This run uses the IHP SG13G2 PDK with a modified .lib file. The gates' delay, capacitance and power values were changed, so the results differ from those of the original IHP SG13G2. The other PDK files (.lef, .gds, wire RC) are unchanged.

--- src/rtl/result_buffer.sv ---
// Captures the datapath result on each rising edge of done into a FWFT FIFO with an 8-bit sequence tag; 1-cycle capture latency.
// Drops the result and sets sticky overflow when full without a same-cycle pop; RESULT_BUF_OVF_CNT_EN adds a saturating ovf_count port.
module result_buffer #(
  parameter int WIDTH = 16,
  parameter int DEPTH = 4
) (
  input  logic                     clk,
  input  logic                     rst,
  input  logic                     done,
  input  logic [WIDTH-1:0]         r_in,
  input  logic                     clear,
  output logic [WIDTH-1:0]         out_data,
  output logic [7:0]               out_tag,
  output logic                     out_valid,
  input  logic                     out_ready,
  output logic                     full,
  output logic                     empty,
  output logic [$clog2(DEPTH):0]   count,
  output logic                     overflow
`ifdef RESULT_BUF_OVF_CNT_EN
  ,
  output logic [7:0]               ovf_count
`endif
);

  localparam int AW = $clog2(DEPTH);
  localparam int CW = AW + 1;

  logic [WIDTH+7:0] mem [DEPTH];
  logic [AW-1:0]    wr_ptr;
  logic [AW-1:0]    rd_ptr;
  logic [7:0]       tag_cnt;
  logic             done_d;
  logic             cap;
  logic             pop;
  logic             wr_en;
  logic             drop;

  assign cap       = done & ~done_d;
  assign empty     = (count == '0);
  assign full      = (count == CW'(DEPTH));
  assign out_valid = ~empty;
  assign pop       = out_valid & out_ready;
  // A pop at full frees the slot in the same cycle, so the capture still fits.
  assign wr_en     = cap & (~full | pop);
  assign drop      = cap & full & ~pop;

  assign {out_data, out_tag} = mem[rd_ptr];

  always_ff @(posedge clk) begin
    if (wr_en && !clear) begin
      mem[wr_ptr] <= {r_in, tag_cnt};
    end
  end

  always_ff @(posedge clk or negedge rst) begin
    if (!rst) begin
      done_d   <= 1'b1;
      wr_ptr   <= '0;
      rd_ptr   <= '0;
      count    <= '0;
      tag_cnt  <= '0;
      overflow <= 1'b0;
    end else if (clear) begin
      // Re-arm the edge detector from the current level so a held done is ignored.
      done_d   <= done;
      wr_ptr   <= '0;
      rd_ptr   <= '0;
      count    <= '0;
      tag_cnt  <= '0;
      overflow <= 1'b0;
    end else begin
      done_d <= done;
      if (wr_en) begin
        wr_ptr  <= wr_ptr + AW'(1);
        tag_cnt <= tag_cnt + 8'd1;
      end
      if (pop) begin
        rd_ptr <= rd_ptr + AW'(1);
      end
      if (drop) begin
        overflow <= 1'b1;
      end
      case ({wr_en, pop})
        2'b10:   count <= count + CW'(1);
        2'b01:   count <= count - CW'(1);
        default: count <= count;
      endcase
    end
  end

`ifdef RESULT_BUF_OVF_CNT_EN
  always_ff @(posedge clk or negedge rst) begin
    if (!rst) begin
      ovf_count <= '0;
    end else if (clear) begin
      ovf_count <= '0;
    end else if (drop && ovf_count != 8'hFF) begin
      ovf_count <= ovf_count + 8'd1;
    end
  end
`endif

endmodule

--- config.mk ---
export PLATFORM = ihp-sg13g2
export DESIGN_NAME = result_buffer
export DESIGN_NICKNAME = d
export VERILOG_FILES = /design/src/rtl/result_buffer.sv
export SDC_FILE = /design/constraint.sdc
export NUM_CORES = 1
export LEC_CHECK = 0
export ABC_AREA = 1
export BUFFER_PORTS_ARGS = -buffer_cell sg13g2_buf_2
export CAP_MARGIN = 10
export CORE_MARGIN = 24
export CORE_UTILIZATION = 40
export CTS_BUF_LIST = sg13g2_buf_16
export CTS_CLUSTER_DIAMETER = 50
export DETAILED_ROUTE_END_ITERATION = 6
export LIB_FILES = /design/modified/sg13g2_stdcell_typ_1p20V_25C.lib
export PLACE_DENSITY_LB_ADDON = 0.08
export SLEW_MARGIN = 0
export SYNTH_ARGS = -nofsm -noshare
export SYNTH_HDL_FRONTEND = slang
export SYNTH_SLANG_ARGS = --single-unit
--- constraint.sdc ---
create_clock -name clk -period 1.7 [get_ports clk]
set_input_delay 0.17 -clock clk [delete_from_list [all_inputs] [get_ports clk]]
set_output_delay 0.17 -clock clk [all_outputs]
set_load 0.02 [all_outputs]
--- ihp-sg13g2_excerpts/config.mk ---
# Some lines of ihp-sg13g2/config.mk
# The design's config.mk overrides what is set with ?=.
export DONT_USE_CELLS += \
sg13g2_lgcp_1 \
sg13g2_sighold \
sg13g2_slgcp_1 \
sg13g2_dfrbp_2
export MIN_ROUTING_LAYER    ?= Metal2
export MAX_ROUTING_LAYER    ?= Metal5
--- ihp-sg13g2_excerpts/tech.lef ---
# Some lines of ihp-sg13g2/lef/sg13g2_tech.lef
LAYER Metal2
  TYPE ROUTING ;
  DIRECTION VERTICAL ;
  PITCH 0.48 ;
  WIDTH 0.20 ;
END Metal2
LAYER Metal3
  TYPE ROUTING ;
  DIRECTION HORIZONTAL ;
  PITCH 0.42 ;
  WIDTH 0.20 ;
END Metal3
LAYER Metal4
  TYPE ROUTING ;
  DIRECTION VERTICAL ;
  PITCH 0.48 ;
  WIDTH 0.20 ;
END Metal4
LAYER Metal5
  TYPE ROUTING ;
  DIRECTION HORIZONTAL ;
  PITCH 0.42 ;
  WIDTH 0.20 ;
END Metal5
# Some lines of ihp-sg13g2/lef/sg13g2_stdcell.lef
SITE CoreSite
  CLASS CORE ;
  SIZE 0.48 BY 3.78 ;
END CoreSite
--- ihp-sg13g2_excerpts/setRC.tcl ---
# Some lines of ihp-sg13g2/setRC.tcl
# Resistance in kohm and capacitance in pF, per um of wire. Final timing uses extracted values instead.
set_layer_rc -layer Metal2 -resistance 2.53519E-03 -capacitance 1.69121E-04
set_layer_rc -layer Metal3 -resistance 1.54329E-03 -capacitance 1.82832E-04
set_layer_rc -layer Metal4 -resistance 6.31424E-04 -capacitance 1.66454E-04
set_layer_rc -layer Metal5 -resistance 6.84051E-04 -capacitance 8.57431E-05
set_wire_rc -signal -resistance 2.07259E-03 -capacitance 1.73072E-04
set_wire_rc -clock -resistance 2.48603E-03 -capacitance 1.44812E-04
--- ihp-sg13g2_excerpts/modified/cells.lib ---
/* modified .lib: these are not the original PDK's values */
/* Excerpt of the modified library that the flow read. It holds, for a selection of cell families,
   the type with the most instances after synthesis of the first run. It also covers part of the
   worst setup path after synthesis of the first run. Some of that path's arcs have their delay
   table, with only the index points near the path's slews and loads. Further tables are examples,
   with their first few index points only. Everything else is left out. */
/* /design/modified/sg13g2_stdcell_typ_1p20V_25C.lib (modified) */
library (sg13g2_stdcell_typ_1p20V_25C) {
  delay_model : table_lookup;
  capacitive_load_unit (1,pf);
  leakage_power_unit : "1pW";
  time_unit : "1ns";
  voltage_unit : "1V";
  nom_voltage : 1.2;
  power_lut_template (POWER_7x7ds1) {
    variable_1 : input_transition_time;
    variable_2 : total_output_net_capacitance;
  }
  lu_table_template (TIMING_DELAY_7x7ds1) {
    variable_1 : input_net_transition;
    variable_2 : total_output_net_capacitance;
  }
  power_lut_template (passive_POWER_7x1ds1) {
    variable_1 : input_transition_time;
  }
  cell (sg13g2_a21oi_1) {
    area : 9.072;
    cell_leakage_power : 153.399;
    pin (Y) {
      direction : "output";
      function : "!((A1*A2)+B1)";
      max_capacitance : 0.3;
      timing () {
        related_pin : "A1";
        timing_sense : negative_unate;
        timing_type : combinational;
        cell_rise (TIMING_DELAY_7x7ds1) {
          index_1 ("0.0186, 0.0966");
          index_2 ("0.001, 0.0234, 0.039");
          values ( \
            "0.0356518, 0.135814, 0.204239", \
            "0.0552123, 0.160483, 0.22923" \
          );
        }
      }
    }
    pin (A1) {
      direction : "input";
      capacitance : 0.0022303;
    }
    pin (A2) {
      direction : "input";
      capacitance : 0.00225662;
    }
    pin (B1) {
      direction : "input";
      capacitance : 0.00212993;
    }
  }
  cell (sg13g2_buf_1) {
    area : 7.2576;
    cell_leakage_power : 145.618;
    pin (X) {
      direction : "output";
      function : "A";
      max_capacitance : 0.3;
    }
    pin (A) {
      direction : "input";
      capacitance : 0.002535;
    }
  }
  cell (sg13g2_buf_16) {
    area : 45.36;
    pin (X) {
      direction : "output";
      function : "A";
      max_capacitance : 4.8;
      timing () {
        related_pin : "A";
        timing_sense : positive_unate;
        timing_type : combinational;
        cell_fall (TIMING_DELAY_7x7ds1) {
          index_1 ("0.0186, 0.0966, 0.174");
          index_2 ("0.001, 0.3744");
          values ( \
            "0.0454485, 0.0932832", \
            "0.072113, 0.120879", \
            "0.0898171, 0.140054" \
          );
        }
      }
    }
    pin (A) {
      direction : "input";
      capacitance : 0.0190959;
    }
  }
  cell (sg13g2_dfrbpq_1) {
    area : 48.9888;
    cell_leakage_power : 796.405;
    pin (Q) {
      direction : "output";
      function : "IQ";
      max_capacitance : 0.3;
      timing () {
        related_pin : "CLK";
        timing_sense : non_unate;
        timing_type : rising_edge;
        cell_rise (TIMING_DELAY_7x7ds1) {
          index_1 ("0.0186, 0.0966");
          index_2 ("0.001, 0.0234, 0.039");
          values ( \
            "0.0828454, 0.117425, 0.140382", \
            "0.102758, 0.137642, 0.160661" \
          );
        }
      }
    }
    pin (CLK) {
      direction : "input";
      capacitance : 0.00296356;
      internal_power () {
        rise_power (passive_POWER_7x1ds1) {
          index_1 ("0.0186, 0.0966");
          values ( \
            "0.00651761, 0.00628969" \
          );
        }
      }
    }
    pin (D) {
      direction : "input";
      capacitance : 0.00151899;
    }
    pin (RESET_B) {
      direction : "input";
      capacitance : 0.00544273;
    }
    ff (IQ,IQN) {
      clear : "RESET_B'";
      clocked_on : "CLK";
      next_state : "D";
    }
  }
  cell (sg13g2_inv_1) {
    area : 5.4432;
    cell_leakage_power : 103.325;
    pin (Y) {
      direction : "output";
      function : "!(A)";
      max_capacitance : 0.3;
      timing () {
        related_pin : "A";
        timing_sense : negative_unate;
        timing_type : combinational;
        cell_rise (TIMING_DELAY_7x7ds1) {
          index_1 ("0.0186, 0.0966, 0.174");
          index_2 ("0.001, 0.0234");
          values ( \
            "0.0127501, 0.0526361", \
            "0.0246967, 0.078975", \
            "0.0306648, 0.0998386" \
          );
        }
      }
    }
    pin (A) {
      direction : "input";
      capacitance : 0.00217926;
    }
  }
  cell (sg13g2_inv_4) {
    area : 10.8864;
    pin (Y) {
      direction : "output";
      function : "!(A)";
      max_capacitance : 1.2;
      timing () {
        related_pin : "A";
        timing_sense : negative_unate;
        timing_type : combinational;
        cell_rise (TIMING_DELAY_7x7ds1) {
          index_1 ("0.0186, 0.0966, 0.174");
          index_2 ("0.001, 0.0936, 0.156");
          values ( \
            "0.0103602, 0.052334, 0.0792459", \
            "0.0192609, 0.0786309, 0.106584", \
            "0.023542, 0.0994108, 0.130724" \
          );
        }
      }
    }
    pin (A) {
      direction : "input";
      capacitance : 0.00852804;
    }
  }
  cell (sg13g2_nand2_1) {
    area : 7.2576;
    cell_leakage_power : 88.5577;
    pin (Y) {
      direction : "output";
      function : "!(A*B)";
      max_capacitance : 0.3;
      internal_power () {
        related_pin : "B";
        rise_power (POWER_7x7ds1) {
          index_1 ("0.0186, 0.0966, 0.174");
          index_2 ("0.001, 0.0234, 0.039");
          values ( \
            "0.00122762, 0.00132047, 0.00130493", \
            "0.00113161, 0.0012348, 0.00123807", \
            "0.00120483, 0.00119599, 0.00121934" \
          );
        }
      }
    }
    pin (A) {
      direction : "input";
      capacitance : 0.00210673;
    }
    pin (B) {
      direction : "input";
      capacitance : 0.00217403;
    }
  }
  cell (sg13g2_nand2_2) {
    area : 10.8864;
    pin (Y) {
      direction : "output";
      function : "!(A*B)";
      max_capacitance : 0.6;
      timing () {
        related_pin : "B";
        timing_sense : negative_unate;
        timing_type : combinational;
        cell_fall (TIMING_DELAY_7x7ds1) {
          index_1 ("0.0186, 0.0966");
          index_2 ("0.001, 0.0468");
          values ( \
            "0.0238133, 0.0945613", \
            "0.0407224, 0.120809" \
          );
        }
      }
    }
    pin (A) {
      direction : "input";
      capacitance : 0.00408188;
    }
    pin (B) {
      direction : "input";
      capacitance : 0.00417058;
    }
  }
  cell (sg13g2_nor2_1) {
    area : 7.2576;
    cell_leakage_power : 72.9727;
    pin (Y) {
      direction : "output";
      function : "!(A+B)";
      max_capacitance : 0.3;
      timing () {
        related_pin : "A";
        timing_sense : negative_unate;
        timing_type : combinational;
        cell_rise (TIMING_DELAY_7x7ds1) {
          index_1 ("0.0186, 0.0966");
          index_2 ("0.001, 0.0234, 0.039");
          values ( \
            "0.0327194, 0.134875, 0.204903", \
            "0.0511763, 0.159151, 0.229414" \
          );
        }
      }
    }
    pin (A) {
      direction : "input";
      capacitance : 0.00334475;
    }
    pin (B) {
      direction : "input";
      capacitance : 0.00321097;
    }
  }
  cell (sg13g2_o21ai_1) {
    area : 9.072;
    cell_leakage_power : 184.894;
    pin (Y) {
      direction : "output";
      function : "!((A1+A2)*B1)";
      max_capacitance : 0.3;
      timing () {
        related_pin : "A2";
        timing_sense : negative_unate;
        timing_type : combinational;
        cell_rise (TIMING_DELAY_7x7ds1) {
          index_1 ("0.0186, 0.0966");
          index_2 ("0.001, 0.0234, 0.039");
          values ( \
            "0.03626, 0.134146, 0.200716", \
            "0.0544964, 0.156235, 0.223024" \
          );
        }
      }
      internal_power () {
        related_pin : "B1";
        rise_power (POWER_7x7ds1) {
          index_1 ("0.0186, 0.0966");
          index_2 ("0.001, 0.0234");
          values ( \
            "0.00139817, 0.00182217", \
            "0.00127155, 0.00162731" \
          );
        }
      }
    }
    pin (A1) {
      direction : "input";
      capacitance : 0.00370871;
    }
    pin (A2) {
      direction : "input";
      capacitance : 0.00367466;
    }
    pin (B1) {
      direction : "input";
      capacitance : 0.00353059;
    }
  }
  cell (sg13g2_tiehi) {
    area : 7.2576;
    cell_leakage_power : 58.6468;
    pin (L_HI) {
      direction : "output";
      function : "1";
    }
  }
  cell (sg13g2_xnor2_1) {
    area : 14.5152;
    cell_leakage_power : 317.47;
    pin (Y) {
      direction : "output";
      function : "!(A^B)";
      max_capacitance : 0.3;
      timing () {
        related_pin : "A";
        timing_sense : non_unate;
        timing_type : combinational;
        cell_rise (TIMING_DELAY_7x7ds1) {
          index_1 ("0.0186, 0.0966, 0.174");
          index_2 ("0.001, 0.0234");
          values ( \
            "0.0293739, 0.100664", \
            "0.0442464, 0.118035", \
            "0.0534855, 0.133038" \
          );
        }
      }
    }
    pin (A) {
      direction : "input";
      capacitance : 0.00567801;
    }
    pin (B) {
      direction : "input";
      capacitance : 0.00513919;
    }
  }
}
Results with the modified .lib:
* Word-level counts from Yosys, hierarchy flattened *
Memory sizes are Yosys's and may differ from the RTL's.
Index checks and enable logic that the tools add are counted.

operators by class
  multiplexer cells = 12
  eq/ne operators = 3
  reduce and logical (&&, ||, !) cells = 7
  $add $sub $neg = 5
  bitwise operators = 10

operators by type and width
  operator                                                             number
  8-bit 2-to-1 mux                                                     2
  8-bit by 1-bit adder with 8-bit output (second input constant)       1
  2-bit 2-to-1 mux                                                     4
  3-bit case mux with 2 select lines                                   1
  2-bit nonzero test                                                   3
  1-bit bitwise AND                                                    5
  2-bit by 1-bit adder with 2-bit output (second input constant)       2
  1-bit 2-to-1 mux                                                     4
  1-bit inverter                                                       4
  3-bit by 1-bit adder with 3-bit output (second input constant)       1
  3-bit == test (second input constant)                                1
  3-bit zero test                                                      1
  3-bit 2-to-1 mux                                                     1
  3-bit nonzero test                                                   1
  3-bit by 1-bit subtractor with 3-bit output (second input constant)  1
  2-bit by 1-bit == test with 1-bit output (second input constant)     1
  2-bit == test (second input constant)                                1
  1-bit logical AND                                                    1
  1-bit zero test                                                      1
  1-bit OR                                                             1

storage, ports and cells
  word-level logic and storage cells = 44
  output and inout bits = 31
  memories = 1
  register bits after elaboration = 17
  input port bits = 21
  memory bits (writable) = 96

memories
  memory  words  width  rd ports  clocked after memory_dff  write ports  line  text
  mem     4      24     1         0                         1            29    logic [WIDTH+7:0] mem [DEPTH];

* Depth between registers and ports, before layout *
Gate-level depths: netlist of the first run.

  word-level depth = 8
  depth in mapped cells = 13
  gate-level depth less buffers = 11

* Least setup slack after synthesis of the first run *
No wires, ideal clock.

  kind = input port to flip-flop
  start = input port done
  end = memory mem[2][14] (netlist bit)
  setup slack = 1031 ps
  stages = 13
  data required time = 1636 ps
  library setup time = 64 ps
  buffers on the path = 3
  data arrival time = 605 ps
  cells stage by stage = nand2_2 -> inv_1 -> nand2_2 -> inv_2 -> nand2_2 -> inv_4 -> nand2_2 -> inv_2 -> nand2_2 -> buf_8 -> buf_16 -> buf_16 -> o21ai_1

between the ends
  longest elaborated chain between the ends = 5

RTL lines
  element                                 line  text
  from (decl)                             9     input logic done,
  1-bit bitwise AND                       39    assign cap = done & ~done_d;
  1-bit bitwise AND                       45    assign wr_en = cap & (~full | pop);
  1-bit logical AND                       51    if (wr_en && !clear) begin
  1-bit 2-to-1 mux                        51
  1-bit 2-to-1 mux (implied by the code)  52    mem[wr_ptr] <= {r_in, tag_cnt};
  to (decl)                               29

Every way passes these cells.

* Final worst setup path of the first run *
  start = register rd_ptr[0]
  end = output port out_data[7]

between the ends
  longest elaborated chain between the ends = 1

RTL lines
  element                 line  text
  from (decl)             31    logic [AW-1:0] rd_ptr;
  from (signal assigned)  79    rd_ptr <= rd_ptr + AW'(1);
  memory read 4 x 24 bit  --
  to (decl)               12    output logic [WIDTH-1:0] out_data,

Every way passes these cells.

* Use of the excerpt's cells after synthesis of the first run *
cells by type
  library cell                  number  area of all instances (sq um)
  nand2_1                       164     1190.2
  dfrbpq_1                      113     5535.7
  o21ai_1                       105     952.6
  a21oi_1                       54      489.9
  inv_1                         40      217.7
  buf_1                         15      108.9
  nand2_2                       9       98.0
  nor2_1                        4       29.0
  buf_16                        2       90.7
  xnor2_1                       2       29.0
  inv_4                         1       10.9
  tiehi                         1       7.3
  types not in the excerpt (9)  74      846.4
  all cells                     584     9606.3

* Worst setup path after synthesis of the first run, arc by arc *
No wires, ideal clock.

start of the path
  kind = input port to flip-flop
  input arrival = 0.1700 ns

arc by arc
  library cell  timing arc  transitions   input slew (ns)  load capacitance (pF)  cell delay (ns)
  nand2_2       A -> Y      rise -> fall  0.0000           0.0042                 0.0210
  inv_1         A -> Y      fall -> rise  0.0174           0.0066                 0.0225
  nand2_2       B -> Y      rise -> fall  0.0214           0.0107                 0.0394
  inv_2         A -> Y      fall -> rise  0.0322           0.0096                 0.0210
  nand2_2       A -> Y      rise -> fall  0.0182           0.0118                 0.0365
  inv_4         A -> Y      fall -> rise  0.0352           0.0169                 0.0201
  nand2_2       A -> Y      rise -> fall  0.0172           0.0077                 0.0298
  inv_2         A -> Y      fall -> rise  0.0250           0.0083                 0.0187
  nand2_2       A -> Y      rise -> fall  0.0158           0.0094                 0.0322
  buf_8         A -> X      fall -> fall  0.0289           0.0307                 0.0565
  buf_16        A -> X      fall -> fall  0.0197           0.0375                 0.0505
  buf_16        A -> X      fall -> fall  0.0166           0.0333                 0.0489
  o21ai_1       A2 -> Y     fall -> rise  0.0159           0.0015                 0.0379

at the end point
  data arrival time = 0.6050 ns
  data required time = 1.6365 ns
  setup slack = 1.0315 ns

Results with the modified .lib:
==> summary.txt, run 1 <==
Pwr
  – Leakage: 0.8243 uW
  – VDD IR max: just over 9 mV
  – PD cells: approximately 550 nW/um^2

Global route
  – Remaining Overflow, GRT: 0
  – Initial antenna violation count: 0
  – Vias in the first global route: 4,520
  – Pin count of the biggest net entering global routing: 17
  – Global-route wire length before repair: between 20 and 30 mm
  – Total GRT Usage: 5.980%

Worst setup path
  – WS Path Type: register to output port
  – Crit-path max FO: 8
  – Startpoint Class: register
  – Crit end category: output port
  – Worst R2R Path Depth: 14
  – CP required: 1.53 ns
  – Critical Path AT: 0.95 ns

Clocking
  – Clk Latency, worst-skew pair: about 0.20 ns
  – Post_cts resized: 0
  – CTS sink cnt: 113
  – CTS Buffer Depth: 3
  – Worst-path clk slew: 0.01 ns
  – Htree depth: 5
  – CTS Buf Count: 49
  – Post-CTS setup buffers: 0
  – Hold_buf cts: 0
  – TritonCTS clock tree: done
  – Root buffer cell: buf_16

Synthesis
  – Post-synth cell types: 21
  – Avg Cell Area, Syn: roughly 16 um^2
  – #FFs+latches synth: 113
  – Mapped Cells: 584
  – Number of synthesis warnings: 1
  – Sequential element share of the synthesized area: 57.63%
  – Mapped cell area: 9607 um^2

Final layout
  – Leading cell type in the layout, fill and taps excluded: nand2_1
  – P&R area growth vs syn: 33.77%
  – Most frequent cells in the layout: nand2_1 (164), dfrbpq_1 (113), o21ai_1 (105), tiehi (96), inv_1 (55)
  – Share of cells above drive strength 1: ~15%
  – Final-stage net count: 808
  – ANT cells: 0

Route
  – Drt total wl: 17.78 mm
  – Post-route DRC: 0
  – Drt initial violations: 170
  – Drt via density: about 5.3
  – First-pass DRT Iterations: 5
  – Length of routed Metal4 wiring: 89 um
  – Routed via count: 4,276
  – Wl on Metal2: between 9 and 10 mm
  – Final ANT Viol Nets: 0
  – Wire per inst: about 22 um
  – Routed wl Metal3: 8.230 mm

STA
  – RSZ-0062 raised after global routing: false
  – Worst-Margin Slew: 0.1881 ns
  – Final setup fails: 0
  – Fin. Hold Viols: 0
  – Setup_tns: 0 ns
  – Rel. slew slack: 92.50%
  – Worst hold margin: 0.04375 ns
  – Period minus WS final: 1.125 ns
  – Max Slew Vio Count: 0
  – Clock skew: 0.003645 ns
  – Pins over their fanout limit: 1
  – Final Cycle Share: 66.16%
  – Max Clk Rate: 889.1 MHz

Outcome
  – Status: complete, but fails checks
  – Violated checks: fanout limit

Floorplanning
  – Die ar.: 41,200 um^2
  – Rows: 40
  – Die Ht: just over 200 um
  – Tap cell count: 0
  – Starting Density: 41.11%
  – Core area: 23,370 um^2
  – Die width: 203.0 um
  – Number of primary I/O pins: 52

Worst hold path
  – Hold path cells: 2
  – Hold WC Path Type: primary input to register

Placement
  – RePlAce Congestion: 0.4895
  – Buffers added on ports: 51
  – Post-DP HPWL: 13.05 mm

Job
  – Max-Cap Viols: 0
[metrics by stage]
step	setup slack, ns	total power, uW	area (um^2)	instances	utilization (%)
after floorplan	1.031	2968	10300	679	-
after CTS	0.5392	7193	12850	800	54.99
after global placement	0.6829	3261	10550	736	45.13
after global routing	0.4438	7472	12850	800	54.99
after detailed placement	0.6685	3279	10550	736	45.13
final	0.5753	7115	12850	800	54.99
[layout make-up]
type | count | area [um^2]
clock buffers | 49 | 2223
tie cells | 96 | 696.7
clock inverters | 15 | 81.65
repair buffers | 98 | 805.6
flip-flops and latches | 113 | 5536
inverters | 46 | 264.9
fillers | 1310 | 10520
multi-input cells | 383 | 3244
[critical path, cell delays in order (launching register included)]
cell and delay (ns):
dfrbpq_1 0.15, buf_1 0.12, buf_1 0.14, buf_1 0.12, a21oi_1 0.06, a22oi_1 0.07
buf_2 0.08
[registers in the layout, indices dropped and copies added (netlist names)]
| register | cells |
|---|---|
| overflow | 1 |
| count | 3 |
| mem | 96 |
| tag_cnt | 8 |
| done_d | 1 |
| rd_ptr | 2 |
| wr_ptr | 2 |
[synthesized netlist by cell type]
cell type / n / area share [%]
nand3_1: 17 / 1.6
inv_2: 5 / 0.38
nor2b_1: 1 / 0.094
xnor2_1: 2 / 0.30
nand2_2: 9 / 1.0
buf_2: 12 / 1.1
a21oi_1: 54 / 5.1
buf_16: 2 / 0.94
inv_1: 40 / 2.3
buf_8: 8 / 2.0
o21ai_1: 105 / 9.9
buf_4: 4 / 0.60
nor2_1: 4 / 0.30
dfrbpq_1: 113 / 58
buf_1: 15 / 1.1
a22oi_1: 24 / 2.7
nor2_2: 2 / 0.23
inv_4: 1 / 0.11
nand2_1: 164 / 12
nor3_1: 1 / 0.094
tiehi: 1 / 0.076
[routing by layer]
metal,vias up,part of all wire (%),GRT usage (%)
Metal1,2349,-,-
Metal2,1900,53,14.49
Metal3,27,46,9.909
Metal4,0,0.50,0
Metal5,-,0,0
[cells by family (layout without fill, tap and decap cells)]
kind of cell / after synthesis / in the layout / share of synthesized area (%)
xor gates and xnor gates: 2 / 2 / 0.3022
and+or+nand+nor: 198 / 198 / 15.73
buffers and inverters: 87 / 208 / 8.537
AOI/OAI and AO/OA: 183 / 183 / 17.73
DFF: 113 / 113 / 57.63
other: 1 / 96 / 0.07555
[power breakdown]
part           internal, uW  switching (uW)
Combinational           205             562
Clock                  2440            1420
Sequential             2380             104
Total                  5030            2090
[worst paths after layout]
path / from / endpoint / slack (ns)
min reg2reg: mem[3][15] / mem[3][15] / 0.15
min in group asynchronous: rst / done_d / 0.09
max in group asynchronous: rst / tag_cnt[1] / 1.43
max: rd_ptr[0] / out_data[7] / 0.58
max reg2reg: count[0] / mem[2][17] / 0.77
min: done / done_d / 0.04
(Power assumes the default switching activity.)
==> run 2: changes to the inputs <==
- ABC_AREA: 1 -> 0
- clock period: 1.7 -> 1 ns (I/O delays scaled with it)
Results with the modified .lib:
==> summary.txt, run 2 <==
Outcome
  – Status: complete, but fails checks (unchanged)
  – Violated checks: fanout limit (unchanged)

Floorplanning
  – Number of primary I/O pins: 52 (unchanged)
  – Die width: 201.2 um (was 203.0 um)
  – Die Ht: 201.2 um (was 203.0 um)
  – Rows: 39 (was 40)
  – Tap cell count: 0 (unchanged)
  – Die ar.: 40,460 um^2 (was 41,200 um^2)
  – Starting Density: 41.56% (was 41.11%)
  – Core area: 22,570 um^2 (was 23,370 um^2)

Route
  – Wl on Metal2: 8.291 mm (was 9.463 mm)
  – Routed via count: 3,162 (was 4,276)
  – Drt initial violations: 96 (was 170)
  – Final ANT Viol Nets: 0 (unchanged)
  – Routed wl Metal3: 7.514 mm (was 8.230 mm)
  – First-pass DRT Iterations: 4 (was 5)
  – Drt total wl: 15.93 mm (was 17.78 mm)
  – Drt via density: 5.414 (was 5.345)
  – Post-route DRC: 0 (unchanged)
  – Wire per inst: 27.28 um (was 22.23 um)
  – Length of routed Metal4 wiring: 127 um (was 89 um)
  – Highest routing layer actually used: Metal4 (unchanged)

Clocking
  – CTS Buffer Depth: 3 (unchanged)
  – CTS Buf Count: 49 (unchanged)
  – CTS sink cnt: 113 (unchanged)
  – Htree depth: 5 (unchanged)
  – Worst-path clk slew: 0.01 ns (about the same)
  – Post-CTS setup buffers: 0 (unchanged)
  – Clk Latency, worst-skew pair: 0.21 ns (was 0.20 ns)
  – TritonCTS clock tree: done (unchanged)
  – Root buffer cell: buf_16 (unchanged)

Worst setup path
  – WS Path Type: register to output port (unchanged)
  – Crit-path max FO: 6 (was 8)
  – Flop-to-flop setup slack: 0.12 ns (was 0.77 ns)
  – CP required: 0.90 ns (was 1.53 ns)
  – Crit end category: output port (unchanged)
  – Critical Path AT: 0.82 ns (was 0.95 ns)
  – Startpoint Class: register (unchanged)
  – Worst R2R Path Depth: 7 (was 14)
  – Worst R2R End: mem[1][23] (was mem[2][17])
  – Worst r2r src: count[0] (unchanged)

STA
  – Final Cycle Share: 92.36%
  – Max Clk Rate: 1083 MHz
  – Clock skew: 0.01594 ns (was 0.003645 ns)
  – RSZ-0062 raised after global routing: false (unchanged)
  – Max Slew Vio Count: 0 (unchanged)
  – Period minus WS final: 0.9236 ns
  – Setup_tns: 0 ns (unchanged)
  – Worst-Margin Slew: 0.2104 ns (was 0.1881 ns)
  – Pins over their fanout limit: 1 (unchanged)
  – Fin. Hold Viols: 0 (unchanged)
  – Rel. slew slack: 91.61% (was 92.50%)
  – Final setup fails: 0 (unchanged)

Final layout
  – Final-stage net count: 592 (was 808)
  – Leading cell type in the layout, fill and taps excluded: dfrbpq_1 (was nand2_1)
  – Largest registers: mem x96, tag_cnt x8, count x3 (unchanged)
  – Most frequent cells in the layout: dfrbpq_1 (113), mux2_1 (98), tiehi (96), buf_2 (60), buf_16 (49) (was nand2_1 (164), dfrbpq_1 (113), o21ai_1 (105), tiehi (96), inv_1 (55))
  – Share of cells above drive strength 1: 20.03% (was 14.75%)
  – Biggest register: mem (unchanged)
  – Max reg flops: 96 (unchanged)
  – P&R area growth vs syn: 39.45% (was 33.77%)
  – ANT cells: 0 (unchanged)
  – Final Core Density: 57.96% (was 54.99%)

Synthesis
  – Mapped Cells: 352 (was 584)
  – Area contributors post-synth: dfrbpq_1 (59%), mux2_1 (19%), mux4_1 (9.7%) (was dfrbpq_1 (58%), nand2_1 (12%), o21ai_1 (9.9%))
  – #FFs+latches synth: 113 (unchanged)
  – Yosys top cell by area: dfrbpq_1 (unchanged)
  – Sequential element share of the synthesized area: 59.00% (was 57.63%)
  – Prevailing post-synth register cell: dfrbpq_1 (unchanged)
  – Yosys top cell area share: 59.00% (was 57.63%)
  – Post-synth cell types: 33 (was 21)
  – Count leader, synth: dfrbpq_1 (was nand2_1)
  – Avg Cell Area, Syn: 26.65 um^2 (was 16.45 um^2)
  – Mapped cell area: 9382 um^2 (was 9607 um^2)
  – Number of synthesis warnings: 1 (unchanged)
  – Most frequent cells after synthesis: dfrbpq_1 (113), mux2_1 (98), mux4_1 (24), nor2_1 (15) (was nand2_1 (164), dfrbpq_1 (113), o21ai_1 (105), a21oi_1 (54), inv_1 (40))

Global route
  – Global-route wire length before repair: 24.57 mm (was 28.58 mm)
  – Initial antenna violation count: 0 (unchanged)
  – Vias in the first global route: 3,551 (was 4,520)
  – Pin count of the biggest net entering global routing: 17 (unchanged)
  – Remaining Overflow, GRT: 0 (unchanged)
  – Total GRT Usage: 5.532% (was 5.980%)

Placement
  – RePlAce Congestion: 0.4838 (was 0.4895)
  – Post-DP HPWL: 11.18 mm (was 13.05 mm)
  – Buffers added on ports: 51 (unchanged)

Job
  – Max-Cap Viols: 0 (unchanged)

Pwr
  – Leakage: 0.7849 uW (was 0.8243 uW)
  – PD cells: 892.8 nW/um^2 (was 553.6 nW/um^2)
  – VDD IR max: 15.05 mV (was 9.233 mV)

Worst hold path
  – End of the worst hold path: wr_ptr[0] (was done_d)
  – Hold Crit Start: clear (was done)
  – Hold path cells: 2 (unchanged)
  – Hold WC Path Type: primary input to register (unchanged)
==> run 2: worst max-delay path by stage <==
stage,start,endpoint,slack (ns),cells past startpoint
final,rd_ptr[0],out_data[11],0.08,3
after global routing,rd_ptr[0],out_data[14],0.008,3
after CTS,rd_ptr[0],out_data[14],0.04,3
after detailed placement,count[0],mem[1][20],0.09,7
after global placement,count[0],mem[1][20],0.11,7
after floorplan,count[0],mem[2][6],0.17,6
==> run 2: cells by family (layout without fill, tap and decap cells) <==
logic type             after synthesis  count (layout)  share of synthesized area [%]
multiplexers                       123             123                          28.91
AO/OA/AOI/OAI                       21              21                          2.108
XOR/XNOR                             6               6                         0.9283
other                                1              96                        0.07735
AND/OR/NAND/NOR                     52              52                          5.202
buffers and inverters               36             173                          3.771
flip-flops                         113             113                          59.00
==> run 2: power by group <==
| group | total, uW | internal [uW] | switching (uW) |
|---|---|---|---|
| registers | 4150 | 3990 | 154 |
| clock network | 6550 | 4150 | 2400 |
| logic | 981 | 551 | 430 |
==> run 2: worst max-delay path, stage by stage, from the launching register on <==
cell      delay (ns)
dfrbpq_1        0.19
buf_1           0.17
mux4_1          0.19
buf_2           0.07
==> run 2: area by class of cell <==
cell class / count / area [um^2]
clock buffers: 49 / 2223
clock inverters: 15 / 81.65
inverters: 7 / 38.10
fillers: 1105 / 9489
flip-flops and latches: 113 / 5536
multi-input cells: 202 / 3485
repair buffers: 102 / 1023
tie cells: 96 / 696.7
==> run 2: per-layer routing <==
layer / vias to the layer above / GRT usage, %
Metal5: - / 0
Metal3: 15 / 9.631
Metal2: 1399 / 12.75
Metal4: 0 / 0.06652
Metal1: 1748 / -
==> run 2: repair_timing <==
item,in CTS,in global routing
endpoints found under the hold margin,1,36
hold buffers,1,11
resized for setup,0,0
==> run 2: through the flow <==
step	instances	worst slack [ns]	hold WS, ns	area (um^2)	total power [uW]
2_1_floorplan	447	0.1674	0.1280	10070	4845
3_3_place_gp	508	0.1118	0.1558	10580	5133
3_5_place_dp	508	0.09386	0.1608	10580	5147
4_1_cts	573	0.03556	0.00008528	12900	11780
5_1_grt	584	0.008384	0.005095	13080	12170
6_report	584	0.07642	0.01953	13080	11680
==> run 3: changes to the inputs <==
- clock period: 1 -> 0.8 ns (I/O delays scaled with it)
Results with the modified .lib:
==> summary.txt, run 3 (synthesis results as in run 2) <==
Floorplanning
  – Core area: 22,570 um^2 (unchanged)
  – Rows: 39 (unchanged)
  – Die Ht: 201.2 um (unchanged)
  – Die width: 201.2 um (unchanged)
  – Number of primary I/O pins: 52 (unchanged)
  – Tap cell count: 0 (unchanged)
  – Die ar.: 40,460 um^2 (unchanged)
  – Starting Density: 41.56% (unchanged)

Final layout
  – Largest registers: mem x96, tag_cnt x8, count x3 (unchanged)
  – ANT cells: 0 (unchanged)
  – Max reg flops: 96 (unchanged)
  – Non-filler cells, final: 586 (was 584)
  – Leading cell type in the layout, fill and taps excluded: dfrbpq_1 (unchanged)
  – Layout fillers: 1,098 (was 1,105)
  – P&R area growth vs syn: 41.91% (was 39.45%)
  – Most frequent cells in the layout: dfrbpq_1 (111), mux2_1 (98), tiehi (96), buf_2 (56), buf_16 (50) (was dfrbpq_1 (113), mux2_1 (98), tiehi (96), buf_2 (60), buf_16 (49))
  – Post-route cell area: 13,310 um^2 (was 13,080 um^2)
  – Biggest register: mem (unchanged)
  – Final-stage net count: 594 (was 592)
  – Share of cells above drive strength 1: 22.35% (was 20.03%)
  – Final Core Density: 58.98% (was 57.96%)

STA
  – Final Worst Setup Slack: 0.01665 ns (was 0.07642 ns)
  – Pins over their fanout limit: 1 (unchanged)
  – Clock skew: 0.006131 ns (was 0.01594 ns)
  – Final setup fails: 0 (unchanged)
  – Period minus WS final: 0.7834 ns
  – RSZ-0062 raised after global routing: true (was false)
  – Max Slew Vio Count: 0 (unchanged)
  – Setup_tns: 0 ns (unchanged)
  – Final Cycle Share: 97.92%
  – Worst-Margin Slew: 0.1635 ns (was 0.2104 ns)
  – Max Clk Rate: between 1000 and 1500 MHz
  – Rel. slew slack: 93.48% (was 91.61%)
  – Fin. Hold Viols: 0 (unchanged)

Global route
  – Pin count of the biggest net entering global routing: 17 (unchanged)
  – Initial antenna violation count: 0 (unchanged)
  – Vias in the first global route: 3,508 (was 3,551)
  – Total GRT Usage: 5.498% (was 5.532%)
  – Remaining Overflow, GRT: 0 (unchanged)
  – Metal3 Usage GRT: 8.938% (was 9.631%)
  – Busiest layer in global routing: Metal2 (unchanged)
  – Metal4 usage: 0% (was 0.06652%)
  – Global-route wire length before repair: 24.49 mm (was 24.57 mm)
  – GR Util Metal2: 13.55% (was 12.75%)

Worst setup path
  – Crit end category: register (was output port)
  – WS Path Type: primary input to register (was register to output port)
  – Startpoint Class: primary input (was register)
  – Worst R2R Path Depth: 6 (was 7)
  – CP required: 0.94 ns (was 0.90 ns)
  – Critical Path AT: 0.92 ns (was 0.82 ns)
  – Crit-path max FO: 8 (was 6)

Clocking
  – TritonCTS clock tree: done (unchanged)
  – Worst-path clk slew: 0.01 ns (about the same)
  – Clk Latency, worst-skew pair: 0.20 ns (was 0.21 ns)
  – Htree depth: 5 (unchanged)
  – Root buffer cell: buf_16 (unchanged)
  – CTS Buf Count: 49 (unchanged)
  – CTS sink cnt: 113 (unchanged)
  – CTS Buffer Depth: 3 (unchanged)

Pwr
  – Clock power share: 56.0% (was 56.1%)
  – Sw frac: 25.49% (was 25.55%)
  – PD cells: 1098 nW/um^2 (was 892.8 nW/um^2)
  – VDD IR max: 21.55 mV (was 15.05 mV)
  – Psw: 3725 uW (was 2985 uW)
  – Int Power: 10,890 uW (was 8696 uW)
  – Flop pwr share: 35.5% (about the same)
  – Combinational Power Share: 8.5% (was 8.4%)
  – Leakage: 0.7786 uW (was 0.7849 uW)

Route
  – Drt initial violations: 107 (was 96)
  – Drt total wl: 15.98 mm (was 15.93 mm)
  – Final ANT Viol Nets: 0 (unchanged)
  – Wl on Metal2: 8.819 mm (was 8.291 mm)
  – Post-route DRC: 0 (unchanged)
  – First-pass DRT Iterations: 4 (unchanged)
  – Wire per inst: 27.26 um (was 27.28 um)
  – Routed via count: 3,169 (was 3,162)
  – Drt via density: 5.408 (was 5.414)
  – Routed wl Metal3: 7.146 mm (was 7.514 mm)
  – Length of routed Metal4 wiring: 10 um (was 127 um)

Job
  – Max-Cap Viols: 0 (unchanged)

Worst hold path
  – Hold WC Path Type: primary input to register (unchanged)
  – Hold path cells: 2 (unchanged)

Placement
  – Placed Instances: 508 (unchanged)
  – Buffers added on ports: 51 (unchanged)
  – Post-DP HPWL: 11.36 mm (was 11.18 mm)
  – Area post-placement: 10,730 um^2 (was 10,580 um^2)
  – RePlAce Congestion: 0.4742 (was 0.4838)
  – Post-Place Setup Slack: 0.04629 ns (was 0.09386 ns)

Outcome
  – Status: complete, but fails checks (unchanged)
  – Violated checks: fanout limit (unchanged)
[run 3: cell count changes in the layout (fill, tap and decap cells not counted)]
cell | previous run | this run
buf_8 | 4 | 13
buf_1 | 26 | 18
buf_4 | 0 | 5
buf_2 | 60 | 56
dfrbpq_1 | 113 | 111
dfrbpq_2 | 0 | 2
buf_16 | 49 | 50
dlygate4sd3_1 | 12 | 11
nor3_1 | 4 | 3
nor3_2 | 1 | 2
[run 3: path summary, 6_finish.rpt]
path,from,end,slack (ns)
setup / recovery,done,mem[3][13],0.02
hold / removal,r_in[0],mem[2][8],0.02
setup reg to reg,count[1],mem[0][6],0.06
hold reg to reg,overflow,overflow,0.16
max in group asynchronous,rst,tag_cnt[3],0.35
min in group asynchronous,rst,count[1],0.26
[run 3: timing repair]
item / CTS / global route
pin swaps: 0 / 1
gates resized for setup: 6 / 6
setup buffers: 0 / 3
hold buffers: 11 / 0
setup endpoints to repair: 23 / 26
endpoints found under the hold margin: 23 / 0
cloned: 0 / 0
[run 3: per-stage QoR]
| stage | total power, uW | hold slack, ns |
|---|---|---|
| after global routing | 15190 | 0.004474 |
| after detailed placement | 6442 | 0.1572 |
| after CTS | 14760 | 0.0003925 |
| after global placement | 6422 | 0.1577 |
| final | 14620 | 0.02289 |
| after floorplan | 6059 | 0.1080 |
[run 3: area by class of cell]
type	count	area [um^2]	area share (%)
Sequential cell	113	5539	41.61
Multi-Input combinational cell	202	3493	26.23
Clock buffer	49	2223	16.69
Timing Repair Buffer	104	1243	9.335
Tie cell	96	696.7	5.233
Clock inverter	15	81.65	0.6132
Inverter	7	38.10	0.2862
[run 3: per-layer routing]
layer	vias to the layer above	share of wire (%)
Metal2	1410	55
Metal3	4	45
Metal4	0	0.063
Metal5	-	0
Metal1	1755	-
[run 3: power groups by stage]
stage | Combinational [uW] | Sequential [uW] | Clock (uW)
3_5_place_dp | 1230 | 5210 | 0
3_3_place_gp | 1220 | 5200 | 0
4_1_cts | 1270 | 5190 | 8290
6_report | 1250 | 5180 | 8190
2_1_floorplan | 928 | 5130 | 0
5_1_grt | 1380 | 5230 | 8590
[run 3: critical path: stages]
cell and delay [ns]:
dlygate4sd3_1 0.25, buf_2 0.05, and2_2 0.09, o21ai_1 0.07, nor3_2 0.11, buf_4 0.10, buf_8 0.06, mux2_1 0.11
